==> config.mk <==
export PLATFORM = asap7
export DESIGN_NAME = alu_seq_flat
export DESIGN_NICKNAME = d
export VERILOG_FILES = /design/src/rtl/alu_pkg.sv /design/src/rtl/alu_seq_if.sv /design/src/rtl/alu_op_classify.sv /design/src/rtl/alu_seq.sv /design/src/flat_wrapper.sv
export SDC_FILE = /design/constraint.sdc
export NUM_CORES = 1
export LEC_CHECK = 0
export BUFFER_PORTS_ARGS = -buffer_cell BUFx2_ASAP7_75t_R
export CORE_MARGIN = 1
export CORE_UTILIZATION = 55
export CORNER = BC
export DETAILED_ROUTE_END_ITERATION = 6
export HOLD_SLACK_MARGIN = 2.0
export PLACE_DENSITY = 0.88
export SYNTH_ARGS = -nofsm -noshare
export SYNTH_HDL_FRONTEND = slang
export SYNTH_SLANG_ARGS = --single-unit
==> constraint.sdc <==
# times in ps, capacitances in fF
create_clock -name clk -period 490 [get_ports clk]
set_input_delay 98 -clock clk [delete_from_list [all_inputs] [get_ports clk]]
set_output_delay 98 -clock clk [all_outputs]
set_load 2 [all_outputs]
==> src/rtl/alu_pkg.sv <==
// rtl/alu_pkg.sv - shared ALU widths, function codes and sequencer state type
package alu_pkg;

  localparam int ALU_WIDTH      = 8;
  localparam int ALU_FUNC_WIDTH = 5;

  typedef logic [ALU_FUNC_WIDTH-1:0] alu_func_t;

  // Function codes seen by both the sequencer and the ALU; 0 and 23..31 are illegal.
  localparam alu_func_t F_INC   = 5'd1;
  localparam alu_func_t F_ADD   = 5'd2;
  localparam alu_func_t F_SUB   = 5'd3;
  localparam alu_func_t F_MUL   = 5'd4;
  localparam alu_func_t F_DIV   = 5'd5;
  localparam alu_func_t F_MOD   = 5'd6;
  localparam alu_func_t F_ADC   = 5'd7;
  localparam alu_func_t F_SBC   = 5'd8;
  localparam alu_func_t F_AND   = 5'd9;
  localparam alu_func_t F_OR    = 5'd10;
  localparam alu_func_t F_XOR   = 5'd11;
  localparam alu_func_t F_NOT   = 5'd12;
  localparam alu_func_t F_SHL   = 5'd13;
  localparam alu_func_t F_SHR   = 5'd14;
  localparam alu_func_t F_ASR   = 5'd15;
  localparam alu_func_t F_ROL   = 5'd16;
  localparam alu_func_t F_ROR   = 5'd17;
  localparam alu_func_t F_DEC   = 5'd18;
  localparam alu_func_t F_NEG   = 5'd19;
  localparam alu_func_t F_PASSA = 5'd20;
  localparam alu_func_t F_PASSB = 5'd21;
  localparam alu_func_t F_CMP   = 5'd22;

  localparam alu_func_t F_FIRST = F_INC;
  localparam alu_func_t F_LAST  = F_CMP;

  typedef enum logic [1:0] {
    IDLE = 2'd0,
    EXEC = 2'd1,
    DONE = 2'd2
  } seq_state_t;

endpackage

==> src/rtl/alu_seq_if.sv <==
// rtl/alu_seq_if.sv - request, ALU-facing and result signals of the alu_seq stage
interface alu_seq_if
  import alu_pkg::*;
#(
  parameter int WIDTH      = ALU_WIDTH,
  parameter int FUNC_WIDTH = ALU_FUNC_WIDTH
) ();

  logic                  in_valid;
  logic                  in_ready;
  logic [WIDTH-1:0]      in_a;
  logic [WIDTH-1:0]      in_b;
  logic                  in_ci;
  logic [FUNC_WIDTH-1:0] in_f;

  logic [WIDTH-1:0]      alu_a;
  logic [WIDTH-1:0]      alu_b;
  logic                  alu_ci;
  logic [FUNC_WIDTH-1:0] alu_f;
  logic [WIDTH-1:0]      alu_s;
  logic                  alu_co;

  logic                  out_valid;
  logic                  out_ready;
  logic [WIDTH-1:0]      out_s;
  logic                  out_co;
  logic                  out_z;
  logic                  out_n;
  logic                  out_err;

  // Parent side: issues requests, hosts the ALU, consumes results.
  modport master (
    output in_valid, in_a, in_b, in_ci, in_f, alu_s, alu_co, out_ready,
    input  in_ready, alu_a, alu_b, alu_ci, alu_f,
    input  out_valid, out_s, out_co, out_z, out_n, out_err
  );

  // Sequencer side.
  modport slave (
    input  in_valid, in_a, in_b, in_ci, in_f, alu_s, alu_co, out_ready,
    output in_ready, alu_a, alu_b, alu_ci, alu_f,
    output out_valid, out_s, out_co, out_z, out_n, out_err
  );

endinterface

==> src/rtl/alu_op_classify.sv <==
// rtl/alu_op_classify.sv - decodes legality, settle class and divide-by-zero (ALU_SEQ_DIVZERO_EN) of a request
module alu_op_classify
  import alu_pkg::*;
#(
  parameter int FUNC_WIDTH = ALU_FUNC_WIDTH
`ifdef ALU_SEQ_DIVZERO_EN
  ,
  parameter int WIDTH      = ALU_WIDTH
`endif
) (
  input  logic [FUNC_WIDTH-1:0] i_f,
`ifdef ALU_SEQ_DIVZERO_EN
  input  logic [WIDTH-1:0]      i_b,
`endif
  output logic                  o_legal,
  output logic                  o_long,
  output logic                  o_divzero
);

  logic w_is_div;

  assign w_is_div = (i_f == FUNC_WIDTH'(F_DIV)) || (i_f == FUNC_WIDTH'(F_MOD));
  assign o_legal  = (i_f >= FUNC_WIDTH'(F_FIRST)) && (i_f <= FUNC_WIDTH'(F_LAST));
  assign o_long   = (i_f == FUNC_WIDTH'(F_MUL)) || w_is_div;

`ifdef ALU_SEQ_DIVZERO_EN
  // Divide and modulo by zero are trapped before they reach the ALU.
  assign o_divzero = w_is_div && (i_b == '0);
`else
  // Without the trap every legal divide goes to the ALU unchanged.
  assign o_divzero = 1'b0;
`endif

endmodule

==> src/rtl/alu_seq.sv <==
// rtl/alu_seq.sv - stages operands onto the ALU, waits its settle time, holds the result (ALU_SEQ_DIVZERO_EN traps div/mod by 0)
module alu_seq
  import alu_pkg::*;
#(
  parameter int WIDTH       = ALU_WIDTH,
  parameter int FUNC_WIDTH  = ALU_FUNC_WIDTH,
  parameter int BASE_CYCLES = 1,
  parameter int LONG_CYCLES = 4
) (
  input logic      clk,
  input logic      rst,
  alu_seq_if.slave bus
);

  localparam int MAX_CYCLES = (BASE_CYCLES > LONG_CYCLES) ? BASE_CYCLES : LONG_CYCLES;
  localparam int CNT_W      = $clog2(MAX_CYCLES + 1);
  localparam logic [CNT_W-1:0] CNT_BASE = CNT_W'(BASE_CYCLES - 1);
  localparam logic [CNT_W-1:0] CNT_LONG = CNT_W'(LONG_CYCLES - 1);

  seq_state_t            r_state;
  seq_state_t            w_next;
  logic [WIDTH-1:0]      r_a;
  logic [WIDTH-1:0]      r_b;
  logic                  r_ci;
  logic [FUNC_WIDTH-1:0] r_f;
  logic [CNT_W-1:0]      r_cnt;
  logic [WIDTH-1:0]      r_s;
  logic                  r_co;
  logic                  r_err;

  logic w_legal;
  logic w_long;
  logic w_divzero;
  logic w_accept;
  logic w_reject;
  logic w_capture;

  alu_op_classify #(
    .FUNC_WIDTH (FUNC_WIDTH)
`ifdef ALU_SEQ_DIVZERO_EN
    ,
    .WIDTH      (WIDTH)
`endif
  ) u_classify (
    .i_f       (bus.in_f),
`ifdef ALU_SEQ_DIVZERO_EN
    .i_b       (bus.in_b),
`endif
    .o_legal   (w_legal),
    .o_long    (w_long),
    .o_divzero (w_divzero)
  );

  // state register; reset abandons any operation in flight
  always_ff @(posedge clk or posedge rst) begin
    if (rst) begin
      r_state <= IDLE;
    end else begin
      r_state <= w_next;
    end
  end

  // next state plus the one-cycle accept/reject/capture strobes
  always_comb begin
    w_next    = r_state;
    w_accept  = 1'b0;
    w_reject  = 1'b0;
    w_capture = 1'b0;
    case (r_state)
      IDLE: begin
        if (bus.in_valid) begin
          if (w_legal && !w_divzero) begin
            w_accept = 1'b1;
            w_next   = EXEC;
          end else begin
            w_reject = 1'b1;
            w_next   = DONE;
          end
        end
      end
      EXEC: begin
        if (r_cnt == '0) begin
          w_capture = 1'b1;
          w_next    = DONE;
        end
      end
      DONE: begin
        if (bus.out_ready) begin
          w_next = IDLE;
        end
      end
      default: w_next = IDLE;
    endcase
  end

  // operand staging, settle countdown and result/flag capture
  always_ff @(posedge clk or posedge rst) begin
    if (rst) begin
      r_a   <= '0;
      r_b   <= '0;
      r_ci  <= 1'b0;
      r_f   <= '0;
      r_cnt <= '0;
      r_s   <= '0;
      r_co  <= 1'b0;
      r_err <= 1'b0;
    end else begin
      if (w_accept) begin
        r_a   <= bus.in_a;
        r_b   <= bus.in_b;
        r_ci  <= bus.in_ci;
        r_f   <= bus.in_f;
        r_cnt <= w_long ? CNT_LONG : CNT_BASE;
      end else if ((r_state == EXEC) && (r_cnt != '0)) begin
        r_cnt <= r_cnt - CNT_W'(1);
      end
      // The ALU function returns to 0 as soon as the result is taken.
      if (w_capture) begin
        r_s   <= bus.alu_s;
        r_co  <= bus.alu_co;
        r_err <= 1'b0;
        r_f   <= '0;
      end
      // Rejected requests never touch the ALU-side registers.
      if (w_reject) begin
        r_s   <= w_divzero ? '1 : '0;
        r_co  <= 1'b0;
        r_err <= 1'b1;
      end
    end
  end

  assign bus.in_ready  = (r_state == IDLE) && !rst;
  assign bus.out_valid = (r_state == DONE);
  assign bus.alu_a     = r_a;
  assign bus.alu_b     = r_b;
  assign bus.alu_ci    = r_ci;
  assign bus.alu_f     = r_f;
  assign bus.out_s     = r_s;
  assign bus.out_co    = r_co;
  assign bus.out_err   = r_err;
  assign bus.out_z     = (r_s == '0);
  assign bus.out_n     = r_s[WIDTH-1];

endmodule

==> src/flat_wrapper.sv <==
// flat-port wrapper written by rule: the top's interface ports become plain ports
module alu_seq_flat import alu_pkg::*;
#(
  parameter int WIDTH       = ALU_WIDTH,
  parameter int FUNC_WIDTH  = ALU_FUNC_WIDTH,
  parameter int BASE_CYCLES = 1,
  parameter int LONG_CYCLES = 4
)
  (clk, rst, bus_in_valid, bus_in_a, bus_in_b, bus_in_ci, bus_in_f, bus_alu_s, bus_alu_co, bus_out_ready, bus_in_ready, bus_alu_a, bus_alu_b, bus_alu_ci, bus_alu_f, bus_out_valid, bus_out_s, bus_out_co, bus_out_z, bus_out_n, bus_out_err);
  alu_seq_if #(.WIDTH(WIDTH), .FUNC_WIDTH(FUNC_WIDTH)) bus_i ();
  input logic clk;
  input logic rst;
  input wire logic [$bits(bus_i.in_valid)-1:0] bus_in_valid;
  input wire logic [$bits(bus_i.in_a)-1:0] bus_in_a;
  input wire logic [$bits(bus_i.in_b)-1:0] bus_in_b;
  input wire logic [$bits(bus_i.in_ci)-1:0] bus_in_ci;
  input wire logic [$bits(bus_i.in_f)-1:0] bus_in_f;
  input wire logic [$bits(bus_i.alu_s)-1:0] bus_alu_s;
  input wire logic [$bits(bus_i.alu_co)-1:0] bus_alu_co;
  input wire logic [$bits(bus_i.out_ready)-1:0] bus_out_ready;
  output wire logic [$bits(bus_i.in_ready)-1:0] bus_in_ready;
  output wire logic [$bits(bus_i.alu_a)-1:0] bus_alu_a;
  output wire logic [$bits(bus_i.alu_b)-1:0] bus_alu_b;
  output wire logic [$bits(bus_i.alu_ci)-1:0] bus_alu_ci;
  output wire logic [$bits(bus_i.alu_f)-1:0] bus_alu_f;
  output wire logic [$bits(bus_i.out_valid)-1:0] bus_out_valid;
  output wire logic [$bits(bus_i.out_s)-1:0] bus_out_s;
  output wire logic [$bits(bus_i.out_co)-1:0] bus_out_co;
  output wire logic [$bits(bus_i.out_z)-1:0] bus_out_z;
  output wire logic [$bits(bus_i.out_n)-1:0] bus_out_n;
  output wire logic [$bits(bus_i.out_err)-1:0] bus_out_err;
  assign bus_i.in_valid = bus_in_valid;
  assign bus_i.in_a = bus_in_a;
  assign bus_i.in_b = bus_in_b;
  assign bus_i.in_ci = bus_in_ci;
  assign bus_i.in_f = bus_in_f;
  assign bus_i.alu_s = bus_alu_s;
  assign bus_i.alu_co = bus_alu_co;
  assign bus_i.out_ready = bus_out_ready;
  assign bus_in_ready = bus_i.in_ready;
  assign bus_alu_a = bus_i.alu_a;
  assign bus_alu_b = bus_i.alu_b;
  assign bus_alu_ci = bus_i.alu_ci;
  assign bus_alu_f = bus_i.alu_f;
  assign bus_out_valid = bus_i.out_valid;
  assign bus_out_s = bus_i.out_s;
  assign bus_out_co = bus_i.out_co;
  assign bus_out_z = bus_i.out_z;
  assign bus_out_n = bus_i.out_n;
  assign bus_out_err = bus_i.out_err;
  alu_seq #(.WIDTH(WIDTH), .FUNC_WIDTH(FUNC_WIDTH), .BASE_CYCLES(BASE_CYCLES), .LONG_CYCLES(LONG_CYCLES)) u_core (.clk(clk), .rst(rst), .bus(bus_i));
endmodule
Word-level counts from Yosys, hierarchy flattened
Cells that the tools add are included.
- $add $sub $neg: 1
- $lt $le $gt $ge: 2
- muxes and demuxes: 24
- reductions and logical operators: 14
- equality and inequality tests: 8
- operators with widths (kind ; count):
    8-bit two-way mux ; 2
    5-bit by 3-bit equality test with 1-bit output, second input constant ; 3
    1-bit two-way mux ; 12
    2-bit two-way mux ; 5
    5-bit two-way mux ; 2
    8-bit logical NOT ; 1
    3-bit two-way mux ; 2
    2-bit one-hot mux with 3 select lines ; 1
    2-bit nonzero test ; 3
    5-bit by 1-bit >= comparator with 1-bit output, second input constant ; 1
    5-bit <= comparator, second input constant ; 1
    2-bit != test, second input constant ; 2
    1-bit logical AND ; 3
    3-bit logical NOT ; 1
    3-bit AND reduction ; 1
    3-bit nonzero test ; 1
    3-bit by 1-bit subtractor with 3-bit output, second input constant ; 1
    2-bit by 1-bit equality test with 1-bit output, second input constant ; 1
    2-bit equality test, second input constant ; 1
    2-bit logical NOT ; 1
    1-bit logical OR ; 2
    2-bit by 1-bit != test with 1-bit output, second input constant ; 1
    1-bit logical NOT ; 1
- input port bits: 35
- output and inout port bits: 36
- flip-flop bits (word level): 37
- word-level logic and storage cells: 58

Longest topological paths before layout
Gate-level depths: netlist of run 1.
- word-level depth: 7
- depth in mapped cells: 7
- gate-level depth less buffers: 4

Modules after synthesis
Synthesis of run 1 repeated with hierarchy kept, for this count alone.
- cell total of the unflattened synthesis: 186
- area, all modules: 27.177 sq um
- by module, submodules not included (module ; instances ; area an instance (sq um) ; seq. area each (sq um) ; cells each):
    alu_seq ; 1 ; 26.244 ; 14.026 ; 178
    alu_op_classify ; 1 ; 0.933 ; 0.000 ; 8

Worst setup path before layout of run 1
No wires, ideal clock.
- kind: in2out
- from: input port rst
- to: output port bus_in_ready
- buffers on the path: 0
- path slack: 180.2 ps
- stages: 2
- arrival time: 211.8 ps
- required time: 392.0 ps
- path through: INVx1 > AND3x1
- longest elaborated chain between the ends: 2
- ends and longest elaborated chain (element ; RTL line ; RTL):
    start, declared ; flat_wrapper.sv:12 ; input logic rst;
    1-bit logical NOT (no line) ; - ;
    1-bit logical AND ; alu_seq.sv:133 ; assign bus.in_ready = (r_state == IDLE) && !rst;
    end, declared ; flat_wrapper.sv:21 ; output wire logic [$bits(bus_i.in_ready)-1:0] bus_in_ready;
Every way passes these cells.

Final worst setup path of run 1
- from: register u_core.r_s[5] (netlist: u_core.bus.out_s[5])
- to: output port bus_out_z
- longest elaborated chain between the ends: 1
- ends and longest elaborated chain (element ; RTL line ; RTL):
    start, declared ; alu_seq.sv:27 ; logic [WIDTH-1:0] r_s;
    start signal, assigned ; alu_seq.sv:119 ; r_s <= bus.alu_s;
    start signal, assigned ; alu_seq.sv:126 ; r_s <= w_divzero ? '1 : '0;
    8-bit logical NOT ; alu_seq.sv:142 ; assign bus.out_z = (r_s == '0);
    end, declared ; flat_wrapper.sv:29 ; output wire logic [$bits(bus_i.out_z)-1:0] bus_out_z;
Every way passes these cells.

==> summary.md, run 1 <==
| Metric | Value |
|---|---|
| Vias in the first global route | 1846 |
| First-pass GRT wire length | 819 um |
| Grt ovf | 0 |
| Fin crit share | 52.7% |
| PwrDens | 18100 nW/um^2 |
| Vias | 1968 |
| Slew HR | 66.0% |
| Drt wl/cell | 1.48 um |
| Num ports | 71 |
| Kind of start point of the critical path | flop |
| Cell taking the most area after synthesis | DFFASRHQNx1 |
| Yosys warnings | 1 |
| Setup TNS | 0 ps |
| Critical path buffer and inverter count | 1 |
| Die Ht | 9.05 um |
| Total Wirelength | 501 um |
| Register area share after synthesis | 51.3% |
| Initial DRT Pass Iterations | 4 |
| Maximum achievable frequency | 3870 MHz |
| Setup Buffers After CTS | 0 |
| Crit path DAT | 160 ps |
| Tot GR Track Use | 8.02% |
| Clock Power Share | 12.9% |
| Main combinational cell family by area after synthesis | compound AO/OA/AOI/OAI gates |
| M3 usage | 14.0% |
| WS Path Type | reg2out |
| Min-Delay Path Class | reg2reg |
| Flops & latches, synth | 37 |
| CTS tree | built |
| Hold Path Depth | 1 |
| Max-slew violations | 0 |
| Worst hold path startpoint | u_core.bus.out_err |
| Netlist cell types | 25 |
| Crit. End Element | output port |
| Yosys top cell area share | 51.3% |
| Maximum VDD drop | 2.97 mV |
| Post-synthesis compound-gate area fraction | 20.3% |
| M4 GRT Util | 4.65% |
| # setup viols final | 0 |
| Worst-case clock buffer depth | 2 |
| Die Wd | 9.05 um |
| GRT Max-Usage Layer | M2 |
| Internal power | 401 uW |
| Adder-cell share of the synthesized area | 0% |
| Cell family with most CP delay | simple AND/OR/NAND/NOR gates |
| Worst path required time | 392 ps |
| Critical-path top delay cell | DFFASRHQNx1 |
| DR WL M4 | 83 um |
| Largest net degree at the start of global routing | 42 |
| Buffers added on ports | 70 |
| Detailed router's first-iteration violation count | 61 |
| LEAKAGE | 0.0155 uW |
| Hpwl dp | 395 um |
| Vias per inst | 5.82 |
| Layout cell share with drive strength beyond 1 | 40.6% |
| Largest cells by area after synthesis | DFFASRHQNx1 (51%), NAND2x1 (9.9%), OA21x2 (8.6%) |
| Mean Syn Cell Area | 0.149 sq um |
| Minimum clock period | 258 ps |
| Simple-gate share of the synthesized area | 15.8% |
| DRC violations left | 0 |
| M3 wire len | 214 um |
| Worst hold margin | 39.0 ps |
| Area growth from synthesis to layout | 27.5% |
| Total clock buffers created by CTS | 5 |
| Max_cap viols | 0 |
| Hold Path End | u_core.bus.out_err |
| M2 usage | 17.6% |
| Slowest stage delay, CP | 52 ps |
| Cts hold-fix bufs | 0 |
| Clock Skews | 2.83 ps |
| RSZ-0062 raised after global routing | no |
| Net switching power | 231 uW |
| Combinational Power Share | 47.8% |
| FP Rows | 25 |
| Final ANT Viol Nets | 0 |
| Worst-skew pair later-pin latency | 38 ps |
| R2R setup slack | 256 ps |
| FILL cells | 260 |
| H-tree depth | 2 |
| Worst r2r src | u_core.r_state[1] |
| Xor/xnor share of the synthesized area | 0% |
| Max Fanout on Critical Path | 3 |
| Core area | 47.4 sq um |
| Synthesized area | 27.4 sq um |
| R2R cell count | 5 |
| Status | finished clean |
| Die area | 81.9 sq um |
| Final Hold Violating Endpoints | 0 |
| Wl on M2 | 175 um |
| Post-CTS sizing | 0 |
| Tightest Pin Transition | 109 ps |
| RR Endpoint | u_core.bus.alu_ci |
| Clock Pin Slew Worst Setup and Hold Paths | 25 ps |
| Clk sinks | 37 |
| Net Sw Frac | 36.6% |
| Initial Util | 57.7% |
| Cells after Synth | 184 |
| N_diodes | 0 |
| CP cell instances | AND4x1, AND5x1, BUFx2 |
| Sequential power share | 39.3% |
| CTS root buf | BUFx2 |
| RePlAce Congestion | 0.527 |
| Nets | 322 |
## state kept, by name (all words and copies together) (netlist names)
register	cells
u_core.bus.out_s	8
u_core.bus.alu_b	8
u_core.bus.alu_a	8
u_core.bus.alu_ci	1
u_core.r_cnt	3
u_core.bus.out_err	1
u_core.r_state	2
u_core.bus.alu_f	5
u_core.bus.out_co	1
## cell families after synthesis
kind of cell / count (synthesis)
buffers and inverters: 51
AOI/OAI and AO/OA: 49
and+or+nand+nor: 46
DFF: 37
other: 1
## cell usage after synthesis
cell and number:
AND2x2 2, AO31x2 1, AO221x1 2, BUFx4f 2
NOR3x1 1, TIEHIx1 1, OA211x2 11, DFFASRHQNx1 37
AND5x1 1, BUFx12f 2, OR4x1 1, NAND2x1 31
OA21x2 23, AO21x1 2, AOI22x1 1, INVx1 39
BUFx2 3, AND3x1 4, AND4x1 3, NOR2x1 1
AO32x1 1, OAI21x1 7, BUFx6f 5, AO22x1 1
NAND3x1 2
## how the worst max path moves through the flow
stage / end / cells past startpoint / start / slack (ps)
finish: bus_out_z / 3 / u_core.bus.out_s[5] / 232
global route: bus_out_z / 3 / u_core.bus.out_s[4] / 226
CTS: bus_out_z / 3 / u_core.bus.out_s[5] / 231
detailed placement: u_core.bus.alu_b[6] / 6 / bus_in_f[0] / 210
global placement: u_core.bus.alu_ci / 6 / bus_in_f[0] / 212
floorplan: bus_in_ready / 2 / rst / 180
## power groups by stage
stage | Sequential, uW | Clock (uW) | Combinational, uW
after floorplan | 241 | 0 | 257
after global placement | 252 | 0 | 299
after detailed placement | 252 | 0 | 304
after CTS | 249 | 82.4 | 304
after global routing | 252 | 85.6 | 316
final | 248 | 81.3 | 302
## placed cells by master (no fill, tap or decap), drive strengths merged, types with 2 or more instances in the layout
master / instances
INV: 39
AO221: 2
BUF: 80
AO21: 2
OA21: 23
AND3: 4
TIEHI: 37
OAI21: 7
NAND2: 31
NAND3: 2
DFFASRHQN: 37
OA211: 11
AND2: 2
AND4: 3
## per-layer routing
| layer | part of all wire, % | up-vias |
|---|---|---|
| M7 | 0 | - |
| M6 | 0 | 0 |
| M5 | 5.4 | 0 |
| M4 | 17 | 30 |
| M3 | 43 | 156 |
| M2 | 35 | 1027 |
| M1 | - | 755 |
## worst reg2reg max path, stage delays in order (launching register included)
cell	delay [ps]
DFFASRHQNx1	64
NAND3x1	13
AO221x1	45
BUFx3	52
NAND2x1	30
OA21x2	18
## area by class of cell
| cell class | instances | area [sq um] | area share, % |
|---|---|---|---|
| multi-input combinational | 95 | 9.87 | 28.3 |
| clock buffer | 8 | 0.904 | 2.59 |
| timing repair buffer | 72 | 5.28 | 15.1 |
| tie | 37 | 1.62 | 4.64 |
| sequential | 37 | 14.0 | 40.2 |
| inverter | 39 | 1.71 | 4.89 |
| tap | 50 | 1.46 | 4.18 |
## stage by stage
| stage | setup WS (ps) | util [%] | cells | power [uW] | area (sq um) |
|---|---|---|---|---|---|
| final | 232 | 73.6 | 338 | 632 | 34.9 |
| after global routing | 226 | 73.6 | 338 | 654 | 34.9 |
| after CTS | 231 | 73.6 | 338 | 635 | 34.9 |
| after detailed placement | 210 | 71.7 | 330 | 556 | 34.0 |
| after global placement | 212 | 71.7 | 330 | 551 | 34.0 |
| after floorplan | 180 | - | 220 | 499 | 28.9 |
No activity file was read; power rests on OpenSTA's default activity.
==> run 2, diff against run 1 <==
- ABC_AREA: not set -> 1
- CORE_UTILIZATION: 55 -> 52
- PLACE_DENSITY: 0.88 -> 0.83
- clock period: 490 -> 260 ps (I/O delays scaled with it)
==> run 2 against run 1 <==
  * Setup slack got worse by 180 ps
  * Critical path type unchanged
  * Combinational power rose by 76%
  * Cell count rose by 9.2%
  * Global-route usage shrank 0.93 points
  * Highest routed layer unchanged
  * Largest cell class unchanged
  * Clock skew up 1.6 ps
  * Synthesized cell count increased by 11%
  * Sequential share of layout area is 2.1 points lower
  * Via count down 0.36%
  * Routed wire length decreased by 4.4%
  * Die area increased by 7.6%
  * Clock-buffer cell count decreased by 2
==> summary.md, run 2 <==
| Metric | Value |
|---|---|
| Worst path required time | 208 ps (-184 ps) |
| Most instantiated cells after synthesis | INVx1 (41), NAND2x1 (40), DFFASRHQNx1 (37) |
| Synthesized area | 28.4 sq um (+3.8%) |
| WS Path Type | reg2out |
| Detailed router's first-iteration violation count | 35 (-43%) |
| RR Endpoint | u_core.bus.alu_b[7] |
| Area growth from synthesis to layout | 29.5% |
| Setup Buffers After CTS | 0 (unchanged) |
| Max_cap viols | 0 (unchanged) |
| Net Sw Frac | 40.0% (+3.4 points) |
| Maximum achievable frequency | 4700 MHz |
| Flops & latches, synth | 37 (unchanged) |
| Hold Path Depth | 2 (+1) |
| Most frequent cells in the layout | BUFx2 (76), INVx1 (41), NAND2x1 (40) |
| R2R cell count | 5 (unchanged) |
| Post-CTS sizing | 0 (unchanged) |
| Max Fanout on Critical Path | 3 (unchanged) |
| Final instance count without filler cells | 369 (+9.2%) |
| Core area | 53.5 sq um (+13%) |
| Final ANT Viol Nets | 0 (unchanged) |
| Tot GR Track Use | 7.09% (-0.93 points) |
| Initial Util | 53.0% (-4.7 points) |
| Clock Skews | 4.44 ps (+1.61 ps) |
| Yosys warnings | 1 (unchanged) |
| Finished layout cell area | 36.8 sq um (+5.4%) |
| Grt ovf | 0 (unchanged) |
| H-tree depth | 2 (unchanged) |
| Clock Pin Slew Worst Setup and Hold Paths | 27 ps (+3 ps) |
| Vias per inst | 5.31 (-8.7%) |
| FP Rows | 27 (+8.0%) |
| Min-Delay Path Class | in2reg |
| CTS tree | built |
| Combinational Power Share | 50.6% (+2.8 points) |
| Placed Instances | 361 (+9.4%) |
| Netlist cell types | 23 (-8.0%) |
| Final Hold Violating Endpoints | 0 (unchanged) |
| RSZ-0062 raised after global routing | no |
| Cells after Synth | 205 (+11%) |
| Top FF cell, synth | DFFASRHQNx1 |
| N_diodes | 0 (unchanged) |
| Die area | 88.1 sq um (+7.6%) |
| # setup viols final | 0 (unchanged) |
| Fin worst setup slack | 47.3 ps (-184 ps) |
| Setup TNS | 0 ps (unchanged) |
| Hpwl dp | 380 um (-3.9%) |
| Clock Power Share | 10.5% (-2.4 points) |
| Layout cell share with drive strength beyond 1 | 38.7% (-1.9 points) |
| Mean Syn Cell Area | 0.138 sq um (-6.8%) |
| Num ports | 71 (unchanged) |
| Net switching power | 419 uW (+81%) |
| Sequential power share | 38.9% (-0.4 points) |
| Yosys top cell area share | 49.4% (-1.9 points) |
| Status | finished clean |
| Die Ht | 9.39 um (+3.7%) |
| Worst-case clock buffer depth | 2 (unchanged) |
| Largest net degree at the start of global routing | 41 (-2.4%) |
| Kind of start point of the critical path | flop |
| Die Wd | 9.39 um (+3.7%) |
| Crit. End Element | output port |
| Pre-CTS WS | 70.6 ps (-140 ps) |
| Largest cells by area after synthesis | DFFASRHQNx1 (49%), NAND2x1 (12%), OA21x2 (9.3%) |
| Drt wl/cell | 1.30 um (-12%) |
| Initial DRT Pass Iterations | 3 (-1) |
| Total Wirelength | 479 um (-4.4%) |
| Nets | 349 (+8.4%) |
| Cell taking the most area after synthesis | DFFASRHQNx1 |
| Cts hold-fix bufs | 0 (unchanged) |
| Asr flop ratio synth | 100% (unchanged) |
| R2R setup slack | 73 ps (-183 ps) |
| Top-count cell post-synth | INVx1 |
| First-pass GRT wire length | 813 um (-0.73%) |
| CTS root buf | BUFx2 |
| Register area share after synthesis | 49.4% (-1.9 points) |
| Most common cell after layout, fill and taps aside | BUFx2 |
| Vias in the first global route | 1931 (+4.6%) |
| Total clock buffers created by CTS | 5 (unchanged) |
| Crit path DAT | 161 ps (about the same) |
| Worst r2r src | u_core.r_state[0] |
| Placed instance area | 36.1 sq um (+6.4%) |
| Minimum clock period | 213 ps |
| DRC violations left | 0 (unchanged) |
| Vias | 1961 (-0.36%) |
| Fin crit share | 81.8% |
| Maximum VDD drop | 4.64 mV (+56%) |
| Worst-skew pair later-pin latency | 39 ps (about the same) |
| Internal power | 630 uW (+57%) |
| Tightest Pin Transition | 81.4 ps (-27.5 ps) |
| LEAKAGE | 0.0176 uW (+14%) |
| PwrDens | 28500 nW/um^2 (+57%) |
| Hold Path End | u_core.bus.alu_a[5] |
| Worst hold path startpoint | bus_in_a[5] |
| Buffers added on ports | 70 (unchanged) |
| Max-slew violations | 0 (unchanged) |
| Slew HR | 74.6% (+8.6 points) |
| Clk sinks | 37 (unchanged) |
| RePlAce Congestion | 0.541 (+2.6%) |
## run 2: metal layers
| metal | vias to the layer above | share of wire (%) | GRT usage (%) | routed length (um) |
|---|---|---|---|---|
| M1 | 794 | - | - | - |
| M2 | 1005 | 37 | 15.4 | 178 |
| M3 | 117 | 47 | 13.3 | 225 |
| M4 | 45 | 9.6 | 3.07 | 46 |
| M5 | 0 | 6.1 | 3.12 | 29 |
| M6 | 0 | 0 | 0 | 0 |
| M7 | - | 0 | 0 | 0 |
## run 2: worst max-delay path by stage
stage / startpoint / end / slack, ps / cells after the start
2_1_floorplan: rst / bus_in_ready / 34 / 2
3_3_place_gp: bus_in_f[1] / u_core.r_cnt[1] / 72 / 8
3_5_place_dp: bus_in_f[1] / u_core.r_cnt[1] / 71 / 8
4_1_cts: u_core.bus.out_s[5] / bus_out_z / 46 / 4
5_1_grt: u_core.bus.out_s[6] / bus_out_z / 41 / 4
6_report: u_core.bus.out_s[5] / bus_out_z / 47 / 4
## run 2: power groups by stage
stage / Clock, uW / Sequential [uW] / Combinational, uW
after global routing: 119 / 415 / 558
after detailed placement: 0 / 415 / 534
after CTS: 113 / 408 / 536
after floorplan: 0 / 407 / 412
after global placement: 0 / 413 / 529
final: 110 / 408 / 531
## run 2: through the flow
stage	hold WS [ps]	power [uW]	util, %
5_1_grt	20.6	1090	68.7
4_1_cts	22.9	1060	68.7
6_report	23.9	1050	68.7
3_3_place_gp	38.0	943	67.5
2_1_floorplan	36.9	819	-
3_5_place_dp	38.5	949	67.5
## run 2: cell type report
type	instances	area, sq um
fillers	308	16.8
flip-flops and latches	37	14.0
multi-input cells	115	11.4
repair buffers	73	5.42
inverters	45	2.08
tie cells	37	1.62
well taps	54	1.57
clock buffers	6	0.437
clock inverters	2	0.175
## run 2: cell families after synthesis
kind of cell | count (synthesis) | synth area share, %
buf+inv | 52 | 10.2
xor+xnor | 1 | 0.565
simple gates | 74 | 24.8
other cells | 1 | 0.154
compound gates | 40 | 14.9
flops | 37 | 49.4
## run 2: worst max-delay path, cell delays in order, from the launching register on
cell and delay, ps:
DFFASRHQNx1 49, AND4x1 24, AND3x1 17, AND3x1 17, BUFx2 15
==> run 3, diff against run 2 <==
- clock period: 260 -> 200 ps (I/O delays scaled with it)
==> run 3 against run 2 <==
  * Clock-buffer cell count grew 2
  * Non-clock buffer count grew 5
  * Worst hold slack lost 11 ps
  * Critical path type unchanged
  * Critical endpoint unchanged
  * Largest cell class unchanged
  * Highest routed layer unchanged
==> summary.md, run 3 (synthesized netlist as in run 2, its figures left out) <==
| Metric | Value |
|---|---|
| Vias per inst | 5.34 (+0.57%) |
| Area growth from synthesis to layout | 32.2% |
| Max-slew violations | 0 (unchanged) |
| Detailed router's first-iteration violation count | 27 (-23%) |
| Final Hold Violating Endpoints | 0 (unchanged) |
| CP cell instances | AND4x1, AND3x1, AND3x1, BUFx3 |
| Layout cell share with drive strength beyond 1 | 40.0% (+1.3 points) |
| Most common cell after layout, fill and taps aside | BUFx2 |
| DR WL M4 | 47 um (+2.2%) |
| Crit path DAT | 159 ps (-2 ps) |
| Slowest stage delay, CP | 48 ps (about the same) |
| First-pass GRT wire length | 855 um (+5.2%) |
| H-tree depth | 2 (unchanged) |
| RePlAce Congestion | 0.521 (-3.7%) |
| Num ports | 71 (unchanged) |
| Die Wd | 9.39 um (unchanged) |
| Grt ovf | 0 (unchanged) |
| Crit. End Element | output port |
| CTS tree | built |
| Worst hold margin | 12.9 ps (-11.0 ps) |
| Initial DRT Pass Iterations | 4 (+1) |
| R2R setup slack | 25 ps (-48 ps) |
| Placed instance area | 36.3 sq um (+0.52%) |
| Worst-skew pair later-pin latency | 38 ps (about the same) |
| WS Path Type | reg2out |
| Max_cap viols | 0 (unchanged) |
| Tot GR Track Use | 7.53% (+0.44 points) |
| Status | finished clean |
| Clock Pin Slew Worst Setup and Hold Paths | 25 ps (-2 ps) |
| CP most frequent cell | AND3x1 |
| Maximum VDD drop | 6.70 mV (+44%) |
| RSZ-0062 raised after global routing | yes |
| N_diodes | 0 (unchanged) |
| Maximum achievable frequency | 5020 MHz |
| DRC violations left | 0 (unchanged) |
| Die area | 88.1 sq um (unchanged) |
| Fin crit share | 99.6% |
| Most frequent cells in the layout | BUFx2 (75), INVx1 (40), NAND2x1 (40) |
| Total Wirelength | 507 um (+5.8%) |
| Clk sinks | 37 (unchanged) |
| PwrDens | 38300 nW/um^2 (+34%) |
| Tightest Pin Transition | 86.7 ps (+5.33 ps) |
| Pre-CTS WS | 29.9 ps (-40.7 ps) |
| Fin worst setup slack | 0.794 ps (-46.5 ps) |
| Worst path required time | 160 ps (-48 ps) |
| Max Fanout on Critical Path | 3 (unchanged) |
| Clock Skews | 3.03 ps (-1.41 ps) |
| Buffers added on ports | 70 (unchanged) |
| CTS root buf | BUFx2 |
| Vias in the first global route | 1974 (+2.2%) |
| Largest net degree at the start of global routing | 38 (-7.3%) |
| Core area | 53.5 sq um (unchanged) |
| LEAKAGE | 0.0186 uW (+5.1%) |
| Worst-case clock buffer depth | 2 (unchanged) |
| Wl on M2 | 173 um (-2.8%) |
| Final instance count without filler cells | 374 (+1.4%) |
| Slew HR | 72.9% (-1.7 points) |
| Final ANT Viol Nets | 0 (unchanged) |
| # setup viols final | 0 (unchanged) |
| FILL cells | 310 (+0.65%) |
| Initial Util | 53.0% (unchanged) |
| Total clock buffers created by CTS | 5 (unchanged) |
| Die Ht | 9.39 um (unchanged) |
| Worst hold path startpoint | bus_in_a[6] |
| Min-Delay Path Class | in2reg |
| Finished layout cell area | 37.5 sq um (+2.1%) |
| Critical-path top delay cell | DFFASRHQNx1 |
| Drt wl/cell | 1.36 um (+4.4%) |
| FP Rows | 27 (unchanged) |
| Crit path from | u_core.bus.out_s[3] |
| Minimum clock period | 199 ps |
| Cts hold-fix bufs | 0 (unchanged) |
| Worst r2r src | u_core.r_state[0] |
| Nets | 354 (+1.4%) |
| Placed Instances | 363 (+0.55%) |
| Kind of start point of the critical path | flop |
| Setup TNS | 0 ps (unchanged) |
| Vias | 1999 (+1.9%) |
| Hpwl dp | 405 um (+6.6%) |
| M3 wire len | 242 um (+7.6%) |
run 3: cell types whose count changed in the layout (fill, tap and decap cells not counted), sizes merged:
cell  change
BUF       +7
INV       -2
run 3: worst max-delay path, delay by kind of cell (launching register included):
| kind | cells | cell delay, ps |
|---|---|---|
| buffers and inverters | 1 | 14 |
| flip-flops | 1 | 48 |
| AND/OR/NAND/NOR | 3 | 59 |
run 3: layer usage:
| metal | vias to the layer above | part of all wire [%] | global-route usage (%) |
|---|---|---|---|
| M1 | 804 | - | - |
| M2 | 1020 | 34 | 15.6 |
| M3 | 127 | 48 | 14.5 |
| M4 | 48 | 9.3 | 2.89 |
| M5 | 0 | 8.5 | 4.14 |
| M6 | 0 | 0 | 0 |
| M7 | - | 0 | 0 |
run 3: layout make-up:
cell class | instances | area, sq um | area share, %
sequential | 37 | 14.0 | 37.4
multi-input combinational | 115 | 11.4 | 30.4
timing repair buffer | 78 | 5.88 | 15.7
inverter | 45 | 2.10 | 5.60
tie | 37 | 1.62 | 4.31
tap | 54 | 1.57 | 4.20
clock buffer | 8 | 0.904 | 2.41
run 3: per-stage QoR:
step                      utilization, %  total power, uW
after floorplan                        -             1060
after global placement              67.9             1230
after detailed placement            67.9             1240
after CTS                           69.7             1440
after global routing                70.1             1490
final                               70.1             1440
run 3: path summary, 6_finish.rpt:
path	to	cells after the start
max in group asynchronous	u_core.bus.alu_f[1]	3
max	bus_out_z	4
min reg2reg	u_core.bus.alu_f[3]	1
max reg2reg	u_core.bus.alu_b[7]	5
min	u_core.bus.alu_a[6]	2
min in group asynchronous	u_core.bus.out_err	3
run 3: power by group:
group / switching [uW] / total (uW) / leakage (uW) / internal [uW]
registers: 96.5 / 529 / 0.00428 / 432
logic: 358 / 710 / 0.0136 / 352
clock network: 90.6 / 198 / 0.000718 / 107
run 3: what timing repair did:
item                                    CTS  global route
setup buffers                             1             2
endpoints found under the setup margin    1             1
resized for setup                         1             0
hold endpoints to repair                  0             0
pin swaps                                 1             1
